File: src/rtl/uart_pkg.sv
// Shared UART definitions: auto-baud FSM encoding and measurement constants.
package uart_pkg;

  typedef enum logic [1:0] {
    IDLE,
    ARM,
    MEASURE
  } ab_state_t;

  localparam int unsigned MIN_DVSR = 16;
  localparam int unsigned AB_EDGES = 5;
  localparam int unsigned AB_SHIFT = 3;
  localparam int unsigned AB_ROUND = 4;
  localparam int unsigned EDGE_W   = 3;

endpackage

File: src/rtl/sync_fe.sv
// Two-flop synchronizer followed by a registered falling-edge strobe.
// Flops reset to 1 so an idle-high line never produces a spurious edge.
module sync_fe (
  input  logic clk,
  input  logic rst,
  input  logic d,
  output logic fe
);

  logic s1;
  logic s2;
  logic s2_q;

  always_ff @(posedge clk or posedge rst) begin
    if (rst) begin
      s1   <= 1'b1;
      s2   <= 1'b1;
      s2_q <= 1'b1;
      fe   <= 1'b0;
    end else begin
      s1   <= d;
      s2   <= s1;
      s2_q <= s2;
      fe   <= s2_q & ~s2;
    end
  end

endmodule

File: src/rtl/baud_ctrl.sv
// Baud generator divisor owner: manual writes and 0x55 auto-baud measurement,
// each new divisor announced with a one-cycle bg_clr restart strobe.
module baud_ctrl
  import uart_pkg::*;
#(
  parameter int unsigned         bbits    = 16,
  parameter logic [bbits-1:0]    DVSR_RST = 16'd5208
) (
  input  logic             clk,
  input  logic             rst,
  input  logic             rx,
  input  logic             ab_start,
  input  logic             man_we,
  input  logic [bbits-1:0] man_dvsr,
  output logic [bbits-1:0] dvsr,
  output logic             bg_clr,
  output logic             busy,
  output logic             done,
  output logic             err
);

  localparam int unsigned CW = bbits + 3;
  localparam int unsigned SW = bbits + 4;

  ab_state_t           state;
  ab_state_t           state_nxt;
  logic                fe;
  logic [CW-1:0]       cnt;
  logic [CW-1:0]       cnt_nxt;
  logic [EDGE_W-1:0]   ecnt;
  logic [EDGE_W-1:0]   ecnt_nxt;
  logic [SW-1:0]       sum;
  logic [SW-1:0]       q;
  logic                q_ok;
  logic                last_edge;
  logic                timeout;
  logic [bbits-1:0]    dvsr_nxt;
  logic                bg_clr_nxt;
  logic                done_nxt;
  logic                err_nxt;

  sync_fe u_sync_fe (
    .clk (clk),
    .rst (rst),
    .d   (rx),
    .fe  (fe)
  );

  // cnt lags the true cycle count by one, so N = cnt + 1 on the closing edge
  always_comb begin
    sum       = SW'(cnt) + SW'(1) + SW'(AB_ROUND);
    q         = sum >> AB_SHIFT;
    q_ok      = (q >= SW'(MIN_DVSR)) && (q <= SW'({bbits{1'b1}}));
    last_edge = (state == MEASURE) && fe && (ecnt == EDGE_W'(AB_EDGES - 2));
    timeout   = (state == MEASURE) && !last_edge && (cnt == {CW{1'b1}});
  end

  always_ff @(posedge clk or posedge rst) begin
    if (rst) state <= IDLE;
    else     state <= state_nxt;
  end

  always_comb begin
    state_nxt = state;
    case (state)
      IDLE:    if (ab_start) state_nxt = ARM;
      ARM:     if (fe) state_nxt = MEASURE;
      MEASURE: if (last_edge || timeout) state_nxt = IDLE;
      default: state_nxt = IDLE;
    endcase
  end

  always_comb begin
    dvsr_nxt   = dvsr;
    bg_clr_nxt = 1'b0;
    done_nxt   = 1'b0;
    err_nxt    = 1'b0;
    cnt_nxt    = cnt;
    ecnt_nxt   = ecnt;
    case (state)
      IDLE: begin
        if (man_we) begin
          dvsr_nxt   = man_dvsr;
          bg_clr_nxt = 1'b1;
        end
      end
      ARM: begin
        if (fe) begin
          cnt_nxt  = '0;
          ecnt_nxt = '0;
        end
      end
      MEASURE: begin
        cnt_nxt = cnt + CW'(1);
        if (fe) ecnt_nxt = ecnt + EDGE_W'(1);
        if (last_edge) begin
          if (q_ok) begin
            dvsr_nxt   = q[bbits-1:0];
            done_nxt   = 1'b1;
            bg_clr_nxt = 1'b1;
          end else begin
            err_nxt = 1'b1;
          end
        end else if (timeout) begin
          err_nxt = 1'b1;
        end
      end
      default: ;
    endcase
  end

  always_ff @(posedge clk or posedge rst) begin
    if (rst) begin
      cnt    <= '0;
      ecnt   <= '0;
      dvsr   <= DVSR_RST;
      bg_clr <= 1'b0;
      done   <= 1'b0;
      err    <= 1'b0;
      busy   <= 1'b0;
    end else begin
      cnt    <= cnt_nxt;
      ecnt   <= ecnt_nxt;
      dvsr   <= dvsr_nxt;
      bg_clr <= bg_clr_nxt;
      done   <= done_nxt;
      err    <= err_nxt;
      busy   <= (state_nxt != IDLE);
    end
  end

endmodule

File: config.mk
export PLATFORM = ihp-sg13g2
export DESIGN_NAME = baud_ctrl
export DESIGN_NICKNAME = d
export VERILOG_FILES = /design/src/rtl/uart_pkg.sv /design/src/rtl/sync_fe.sv /design/src/rtl/baud_ctrl.sv
export SDC_FILE = /design/constraint.sdc
export NUM_CORES = 1
export LEC_CHECK = 0
export BUFFER_PORTS_ARGS = -buffer_cell sg13g2_buf_2
export CAP_MARGIN = 20
export CORE_ASPECT_RATIO = 1.5
export CORE_MARGIN = 24
export CORE_UTILIZATION = 50
export CTS_CLUSTER_SIZE = 6
export DETAILED_ROUTE_END_ITERATION = 10
export HOLD_SLACK_MARGIN = 0.05
export PLACE_DENSITY_LB_ADDON = 0.25
export RECOVER_POWER = 25
export SLEW_MARGIN = 15
export SYNTH_ARGS = -nofsm -noshare
export SYNTH_HDL_FRONTEND = slang
export SYNTH_SLANG_ARGS = --single-unit
export TNS_END_PERCENT = 20
File: constraint.sdc
create_clock -name clk -period 1.4 [get_ports clk]
set_input_delay 0.14 -clock clk [delete_from_list [all_inputs] [get_ports clk]]
set_output_delay 0.14 -clock clk [all_outputs]
set_load 0.005 [all_outputs]
==> results of run 1 <==
-- cell type report --
class	count	area, µm²
timing repair buffer	115	983
clock buffer	16	181
multi-input combinational	217	2260
fill	510	3530
inverter	25	142
sequential	48	2360
-- metrics by stage --
step / power, mW / hold WS (ps) / util, % / area (µm²) / setup WS, ps
final: 4.10 / 98.1 / 62.7 / 5920 / -79.4
after global routing: 4.31 / 81.5 / 62.7 / 5920 / -194
after CTS: 4.13 / 57.7 / 62.5 / 5910 / -47.2
after detailed placement: 3.53 / 194 / 60.2 / 5680 / -45.6
after global placement: 3.50 / 190 / 60.2 / 5680 / -27.8
after floorplan: 3.07 / 184 / - / 5000 / -55.3
-- power by group through the flow --
stage / Clock [mW] / Combinational, mW / Sequential, mW
finish: 0.601 / 1.06 / 2.44
global route: 0.663 / 1.18 / 2.47
CTS: 0.617 / 1.07 / 2.45
detailed placement: 0 / 1.06 / 2.47
global placement: 0 / 1.04 / 2.47
floorplan: 0 / 0.616 / 2.45
-- worst max-delay path: stages (launching register included) --
cell and delay, ps:
dfrbpq_2 220, nand4_1 180, nor4_2 190, a22oi_1 140, nor4_2 140, buf_2 120, nand3_1 80, a22oi_1 150
a21o_1 140
-- logic make-up after synthesis --
| group | synth area share [%] |
|---|---|
| compound gates | 13.2 |
| mux | 1.84 |
| flops | 47.8 |
| xor+xnor | 7.37 |
| buf+inv | 7.08 |
| simple gates | 22.8 |
-- routing by layer --
| metal | share of wire [%] | wire (µm) | GRT usage (%) | vias to the layer above |
|---|---|---|---|---|
| Metal5 | 0 | 0 | 0 | - |
| Metal4 | 4.4 | 437 | 0.505 | 0 |
| Metal3 | 36 | 3560 | 8.12 | 48 |
| Metal2 | 60 | 5940 | 18.0 | 1105 |
| Metal1 | - | - | - | 1304 |
-- sequential cells by signal, indices dropped and copies added, names as in the netlist --
signal	flops
done	1
busy	1
u_sync_fe.s2	1
state	2
ecnt	3
u_sync_fe.s2_q	1
err	1
cnt	19
u_sync_fe.fe	1
bg_clr	1
dvsr	16
u_sync_fe.s1	1
-- worst paths after layout --
| kind | cells past startpoint | slack [ps] | to | start |
|---|---|---|---|---|
| min in group asynchronous | 2 | 250 | err | rst |
| max in group asynchronous | 4 | 610 | dvsr[3] | rst |
| max | 8 | -80 | dvsr[14] | cnt[8] |
| max reg2reg | 8 | -80 | dvsr[14] | cnt[8] |
| min | 3 | 100 | dvsr[6] | man_dvsr[6] |
| min reg2reg | 0 | 200 | u_sync_fe.s2_q | u_sync_fe.s2 |
-- what timing repair did --
action / in CTS / in global routing
resized for setup: 1 / 4
pin swaps: 3 / 4
setup buffers: 1 / 0
setup endpoints to repair: 14 / 28
endpoints found under the hold margin: 2 / 1
hold buffers: 2 / 1
-- cell usage in the layout (no fill, tap or decap) --
cell type and count:
buf_1 69, buf_2 46, dfrbpq_1 43, nor2_1 29, o21ai_1 29, nand2_1 27
inv_1 24, nand3_1 19, xnor2_1 14, a22oi_1 13, buf_4 12, xor2_1 11
a21oi_1 9, nand2b_1 8, and2_1 7, nor3_1 6, a21o_1 6, mux2_1 5
nor4_2 5, dfrbpq_2 5, nand4_1 4, a221oi_1 4, nor3_2 3, or4_1 3
nor2b_1 3, dlygate4sd3_1 3, or3_1 2, nor2_2 2, a21oi_2 2, or2_1 2
nand3b_1 1, nand2_2 1, inv_4 1, and3_1 1, nor4_1 1, buf_8 1
==> results_dict.tcl, run 1 <==
set metrics [dict create \
    finalNetCount 437 \
    cts.sinks 48 \
    endpoint_kind "flip-flop" \
    yosys.area.top_type "dfrbpq_1" \
    skew_ps 9.63 \
    root_buffer "buf_4" \
    first_pass_iters 4 \
    drv_fanout 0 \
    synth-seq-cells 48 \
    grt_pass1_vias 2432 \
    viasPerCell 5.84 \
    drive_above_1_share_pct 18.5 \
    switching_power_uw 993 \
    synthDistinctLibCells 33 \
    grt_overflow_total 0 \
    dieArea_um2 21900 \
    core_area_um2 9450 \
    rsz0062_at_grt "true" \
    synth_warnings 1 \
    syn_area_per_cell_um2 15.9 \
    gp_congestion 0.478 \
    comb_power_share_pct 25.7 \
    n_tap_cell 0 \
    routedWlPerCell_um 23.6 \
    final_max_slew_viol_count 0 \
    chipWidth_um 129 \
    seq_area_frac_synth_pct 47.8 \
    setup_viol 14 \
    antenna_found_initial 0 \
    dp_hpwl_mm 8.00 \
    drv_cap 0 \
    die_h_um 170 \
    synth_top_cells_by_area "dfrbpq_1, o21ai_1, nor2_1" \
    synth_nets 330 \
    clk_pin_slew_ps 50 \
    initial_core_util_pct 52.1 \
    slew_headroom_pct 89.9 \
    timing.final.crit_share_pct 106 \
    hold_violations 0 \
    cts_buffer_depth 2 \
    grt_max_degree 9 \
    start_kind "flip-flop" \
    worst_pin_slew_ps 254 \
    syn_inst 309 \
    dr.first_iter.drc_count 120 \
    track_usage_pct 6.39 \
    clk_latency_ps 240 \
    drc_errors 0 \
    area_growth_pct 20.3 \
    required_ps 1520 \
    powerDensity_nw_per_um2 692 \
    layout_min_cycle_time_ps 1480 \
    cts.htree.levels 3 \
    synth_top_area_share_pct 47.8 \
    finalWirelength_mm 9.94 \
    numPortBuffers 40 \
    p_leak_nw 246 \
    final_cells 421 \
    cts_buffers 9 \
    worstPathArrival_ps 1600 \
    synthesis.area_um2 4920 \
    path_max_fanout 4 \
    vias 2457 \
    min_path_type "input pin to flip-flop" \
    yosys-top-cells-count "dfrbpq_1, nor2_1, o21ai_1, nand2_1, inv_1" \
    vdd_drop_max_uv 11400 \
    setup_slack_ps -79.4 \
    synth.most_common_cell "dfrbpq_1" \
    outcome "complete, but fails checks" \
    ant_nets 0 \
    diodes 0 \
    swShare_pct 24.2 \
    grt_pass1_wl_mm 15.4 \
    placement_rows 31 \
    violations "negative setup slack" \
    clock_power_share_pct 14.6 \
    cts_tree "done" \
    critPathKind "flip-flop to flip-flop" \
    dp.cells 401 \
    synthFlopType "dfrbpq_1" \
    ios 41 \
    timing.fmax_mhz 676 \
    fin_tns_setup_ps -636 \
    seq_power_share_pct 59.6 \
    p_int_mw 3.11 \
]
Note: power is estimated with default switching activity, not from simulation.
==> inputs of run 2 (changes only) <==
--- a/config.mk
+++ b/config.mk
@@ -5,13 +5,13 @@
 export SDC_FILE = /design/constraint.sdc
 export NUM_CORES = 1
 export LEC_CHECK = 0
-export BUFFER_PORTS_ARGS = -buffer_cell sg13g2_buf_2
 export CAP_MARGIN = 20
 export CORE_ASPECT_RATIO = 1.5
 export CORE_MARGIN = 24
 export CORE_UTILIZATION = 50
 export CTS_CLUSTER_SIZE = 6
 export DETAILED_ROUTE_END_ITERATION = 10
+export DONT_BUFFER_PORTS = 1
 export HOLD_SLACK_MARGIN = 0.05
 export PLACE_DENSITY_LB_ADDON = 0.25
 export RECOVER_POWER = 25
==> results_dict.tcl, run 2 (synthesis results as in run 1) <==
set metrics [dict create \
    outcome "complete, but fails checks" \
    violations "negative setup slack" \
    first_pass_iters 4 \
    vias 2445 \
    diodes 0 \
    holdPathStages 2 \
    route.metal3.wl_mm 3.62 \
    reg2reg_depth 9 \
    cts_tree "done" \
    numPortBuffers 0 \
    grt_overflow_total 0 \
    min_path_type "input pin to flip-flop" \
    hold_start "man_dvsr[2]" \
    clk_latency_ps 240 \
    power_mw 3.99 \
    p_leak_nw 253 \
    placement_rows 31 \
    worstPathArrival_ps 1650 \
    core_area_um2 9450 \
    hold_violations 0 \
    largest_reg_flops 19 \
    root_buffer "buf_4" \
    required_ps 1520 \
    ff2ff_setup_slack_ps -130 \
    cts.sinks 48 \
    chipWidth_um 129 \
    antenna_found_initial 0 \
    timing.fmax_mhz 655 \
    cts.htree.levels 3 \
    cts_buffers 9 \
    area_growth_pct 18.8 \
    setup_viol 17 \
    endpoint_kind "flip-flop" \
    critPathKind "flip-flop to flip-flop" \
    final_common_cell "buf_1" \
    worst_pin_slew_ps 265 \
    finalNetCount 420 \
    mostFrequentLayoutCells "buf_1, dfrbpq_1, nor2_1, o21ai_1, nand2_1" \
    hold_end "dvsr[2]" \
    drive_above_1_share_pct 12.9 \
    grt_max_degree 9 \
    finalWirelength_mm 9.98 \
    dr.first_iter.drc_count 163 \
    viasPerCell 6.05 \
    initial_core_util_pct 52.1 \
    n_tap_cell 0 \
    routedWlPerCell_um 24.7 \
    path_max_fanout 3 \
    track_usage_pct 6.46 \
    drc_errors 0 \
    rsz0062_at_grt "true" \
    cts_buffer_depth 2 \
    metal4WireLength_um 560 \
    dp_hpwl_mm 7.88 \
    wl_metal2_mm 5.80 \
    setup_slack_ps -127 \
    start_kind "flip-flop" \
    clk_pin_slew_ps 50 \
    ios 41 \
    layout_min_cycle_time_ps 1530 \
    skew_ps 7.70 \
    final_max_slew_viol_count 0 \
    largest_registers "cnt (19), dvsr (16), ecnt (3)" \
    powerDensity_nw_per_um2 682 \
    dieArea_um2 21900 \
    die_h_um 170 \
    whs_ps 63.6 \
    vdd_drop_max_uv 8960 \
    slew_headroom_pct 89.4 \
    ant_nets 0 \
    largest-register "cnt" \
    gp_congestion 0.483 \
    drv_fanout 0 \
    drv_cap 0 \
    timing.final.crit_share_pct 109 \
    r2r_end "dvsr[14]" \
    grt_pass1_wl_mm 15.6 \
    reg2reg_from "cnt[13]" \
    grt_pass1_vias 2387 \
]
[run 2: how the worst max path moves through the flow]
stage	from	end
2_1_floorplan	cnt[9]	dvsr[3]
3_5_place_dp	cnt[5]	dvsr[14]
4_1_cts	cnt[8]	dvsr[14]
3_3_place_gp	cnt[4]	dvsr[14]
6_report	cnt[13]	dvsr[14]
5_1_grt	cnt[6]	dvsr[14]
[run 2: layout make-up]
cell class,count,area (µm²)
timing repair buffer,98,893
inverter,25,142
clock buffer,16,181
fill,512,3600
multi-input combinational,217,2260
sequential,48,2370
[run 2: through the flow]
step	std cells	setup slack [ps]	TNS [ps]	util [%]	instance area (µm²)
2_1_floorplan	309	-55.3	-516	-	5000
3_3_place_gp	365	-29.8	-83.2	56.4	5330
3_5_place_dp	365	-39.8	-137	56.4	5330
4_1_cts	398	-46.8	-268	61.1	5770
5_1_grt	404	-223	-2940	61.9	5850
6_report	404	-127	-1210	61.9	5850
[run 2: timing repair]
item	in CTS	in global routing
hold buffers	11	1
hold endpoints to repair	11	1
resized for setup	7	8
endpoints found under the setup margin	14	27
setup buffers	6	5
pin swaps	16	15
[run 2: metal layers]
| metal | global-route usage (%) | vias up | part of all wire, % |
|---|---|---|---|
| Metal5 | 0 | - | 0 |
| Metal4 | 0.379 | 0 | 5.6 |
| Metal3 | 8.21 | 82 | 36 |
| Metal2 | 18.4 | 1086 | 58 |
| Metal1 | - | 1277 | - |
[run 2: report_power, final]
part	switching [mW]	internal [mW]	total, mW
registers	0.158	2.32	2.48
clock network	0.312	0.293	0.604
logic	0.508	0.394	0.902
total	0.978	3.01	3.99
[run 2: worst max-delay path, cell delays in order, from the launching register on]
cell,delay (ps)
dfrbpq_1,210
nand4_1,130
buf_2,120
nor4_2,150
a22oi_1,130
nor4_2,190
buf_2,120
nand3_1,80
a22oi_1,150
a21o_1,140
==> inputs of run 3 (changes only) <==
--- a/config.mk
+++ b/config.mk
@@ -6,7 +6,7 @@
 export NUM_CORES = 1
 export LEC_CHECK = 0
 export CAP_MARGIN = 20
-export CORE_ASPECT_RATIO = 1.5
+export CORE_ASPECT_RATIO = 0.7
 export CORE_MARGIN = 24
 export CORE_UTILIZATION = 50
 export CTS_CLUSTER_SIZE = 6
@@ -15,6 +15,7 @@
 export HOLD_SLACK_MARGIN = 0.05
 export PLACE_DENSITY_LB_ADDON = 0.25
 export RECOVER_POWER = 25
+export REMOVE_ABC_BUFFERS = 1
 export SLEW_MARGIN = 15
 export SYNTH_ARGS = -nofsm -noshare
 export SYNTH_HDL_FRONTEND = slang
==> results_dict.tcl, run 3 (synthesis results as in run 1) <==
set metrics [dict create \
    worstSetupStartpoint "cnt[5]" \
    cts_buffers 9 \
    p_leak_nw 252 \
    skew_ps 6.07 \
    setup_viol 19 \
    placement_rows 21 \
    wl_metal2_mm 4.76 \
    violations "negative setup slack" \
    hold_end "dvsr[1]" \
    vdd_drop_max_uv 8880 \
    dp_hpwl_mm 7.81 \
    dieArea_um2 21800 \
    layout_min_cycle_time_ps 1590 \
    drv_fanout 0 \
    ios 41 \
    min_path_type "input pin to flip-flop" \
    antenna_found_initial 0 \
    nFillCells 492 \
    whs_ps 70.9 \
    highest_layer "Metal4" \
    required_ps 1510 \
    critPathKind "flip-flop to flip-flop" \
    hold_violations 0 \
    reg2reg_from "cnt[5]" \
    hold_start "man_dvsr[1]" \
    path_max_fanout 4 \
    clk_pin_slew_ps 40 \
    reg2reg_depth 9 \
    timing.final.crit_share_pct 114 \
    start_kind "flip-flop" \
    grt_overflow_total 0 \
    worst_pin_slew_ps 256 \
    finalWirelength_mm 10.2 \
    cts.htree.levels 3 \
    drv_cap 0 \
    crit_path_top_delay_cell "mux2_1" \
    finalNetCount 430 \
    drc_errors 0 \
    outcome "complete, but fails checks" \
    power_mw 3.86 \
    cts_tree "done" \
    routedWlPerCell_um 25.0 \
    largest-register "cnt" \
    first_pass_iters 4 \
    endpoint_kind "flip-flop" \
    clk_latency_ps 230 \
    critPathMaxStageDelay_ps 200 \
    holdPathStages 2 \
    die_h_um 131 \
    route.metal3.wl_mm 5.06 \
    worstPathArrival_ps 1700 \
    chipWidth_um 167 \
    placed_cell_area_um2 5310 \
    area_growth_pct 18.5 \
    grt_pass1_vias 2605 \
    timing.fmax_mhz 628 \
    n_tap_cell 0 \
    initial_core_util_pct 52.3 \
    mostFrequentLayoutCells "buf_1, dfrbpq_1, o21ai_1, nor2_1, nand2_1" \
    root_buffer "buf_4" \
    cpLargestDelayFamily "simple AND/OR/NAND/NOR gates" \
    gp_congestion 0.529 \
    grt_pass1_wl_mm 15.9 \
    rsz0062_at_grt "true" \
    grt_max_degree 9 \
    ff2ff_setup_slack_ps -190 \
    numPortBuffers 0 \
    final_max_slew_viol_count 0 \
    core_area_um2 9410 \
    vias 2467 \
    cts.sinks 48 \
    r2r_end "dvsr[6]" \
    slew_headroom_pct 89.8 \
    powerDensity_nw_per_um2 662 \
    drive_above_1_share_pct 11.5 \
    track_usage_pct 6.31 \
    setup_slack_ps -193 \
    viasPerCell 6.06 \
    largest_reg_flops 19 \
    metal4WireLength_um 345 \
    ant_nets 0 \
    path_cells "nand3_1 -> buf_2 -> nor3_2 -> mux2_1 -> nor4_2 -> a21oi_2 -> nor2_2 -> buf_1 -> a221oi_1" \
    cts_buffer_depth 2 \
    crit_buf_inv 2 \
    fin_util_pct 62.0 \
    design_area_um2 5840 \
    dr.first_iter.drc_count 95 \
    final_common_cell "buf_1" \
    diodes 0 \
    largest_registers "cnt (19), dvsr (16), ecnt (3)" \
]
## run 3: cell type report
cell class | instances | area (µm²) | area share [%]
Inverter | 25 | 142 | 2.42
Timing Repair Buffer | 108 | 933 | 16.0
Sequential cell | 48 | 2360 | 40.4
Multi-Input combinational cell | 217 | 2280 | 39.0
Clock buffer | 9 | 131 | 2.24
## run 3: worst max-delay path by stage
stage                     endpoint  slack (ps)  cells after the start
after detailed placement  dvsr[14]        -180                      9
after global placement    dvsr[15]        -110                      8
after floorplan           dvsr[13]        -370                      8
after CTS                 dvsr[14]        -130                      9
after global routing      dvsr[13]        -300                      9
final                      dvsr[6]        -190                      9
## run 3: where the power goes
group          switching [mW]  total (mW)  internal (mW)
combinational           0.514       0.878          0.364
sequential              0.146        2.47           2.32
clock                   0.279       0.515          0.236
total                   0.938        3.86           2.92
## run 3: through the flow
step / instances / TNS [ps] / setup WS [ps]
6_report: 407 / -2780 / -193
5_1_grt: 407 / -5250 / -300
4_1_cts: 402 / -2040 / -130
3_5_place_dp: 366 / -2160 / -178
3_3_place_gp: 366 / -1090 / -110
2_1_floorplan: 290 / -6080 / -370
## run 3: repair_timing
| action | CTS | global route |
|---|---|---|
| setup buffers | 16 | 6 |
| hold buffers | 11 | 0 |
| endpoints found under the hold margin | 11 | 0 |
| pin swaps | 12 | 14 |
| resized for setup | 11 | 9 |
| setup endpoints to repair | 18 | 27 |
## run 3: worst register-to-register path: cells and delay by family (launching register included)
| kind | cells | stage delay (ps) |
|---|---|---|
| flip-flops | 1 | 190 |
| buffers and inverters | 2 | 240 |
| AO/OA/AOI/OAI | 2 | 220 |
| multiplexers | 1 | 200 |
| AND/OR/NAND/NOR | 4 | 630 |
## run 3: per-layer routing
| metal | up-vias | global-route usage [%] |
|---|---|---|
| Metal1 | 1282 | - |
| Metal4 | 0 | 0.327 |
| Metal2 | 1132 | 13.9 |
| Metal3 | 53 | 11.3 |
| Metal5 | - | 0 |
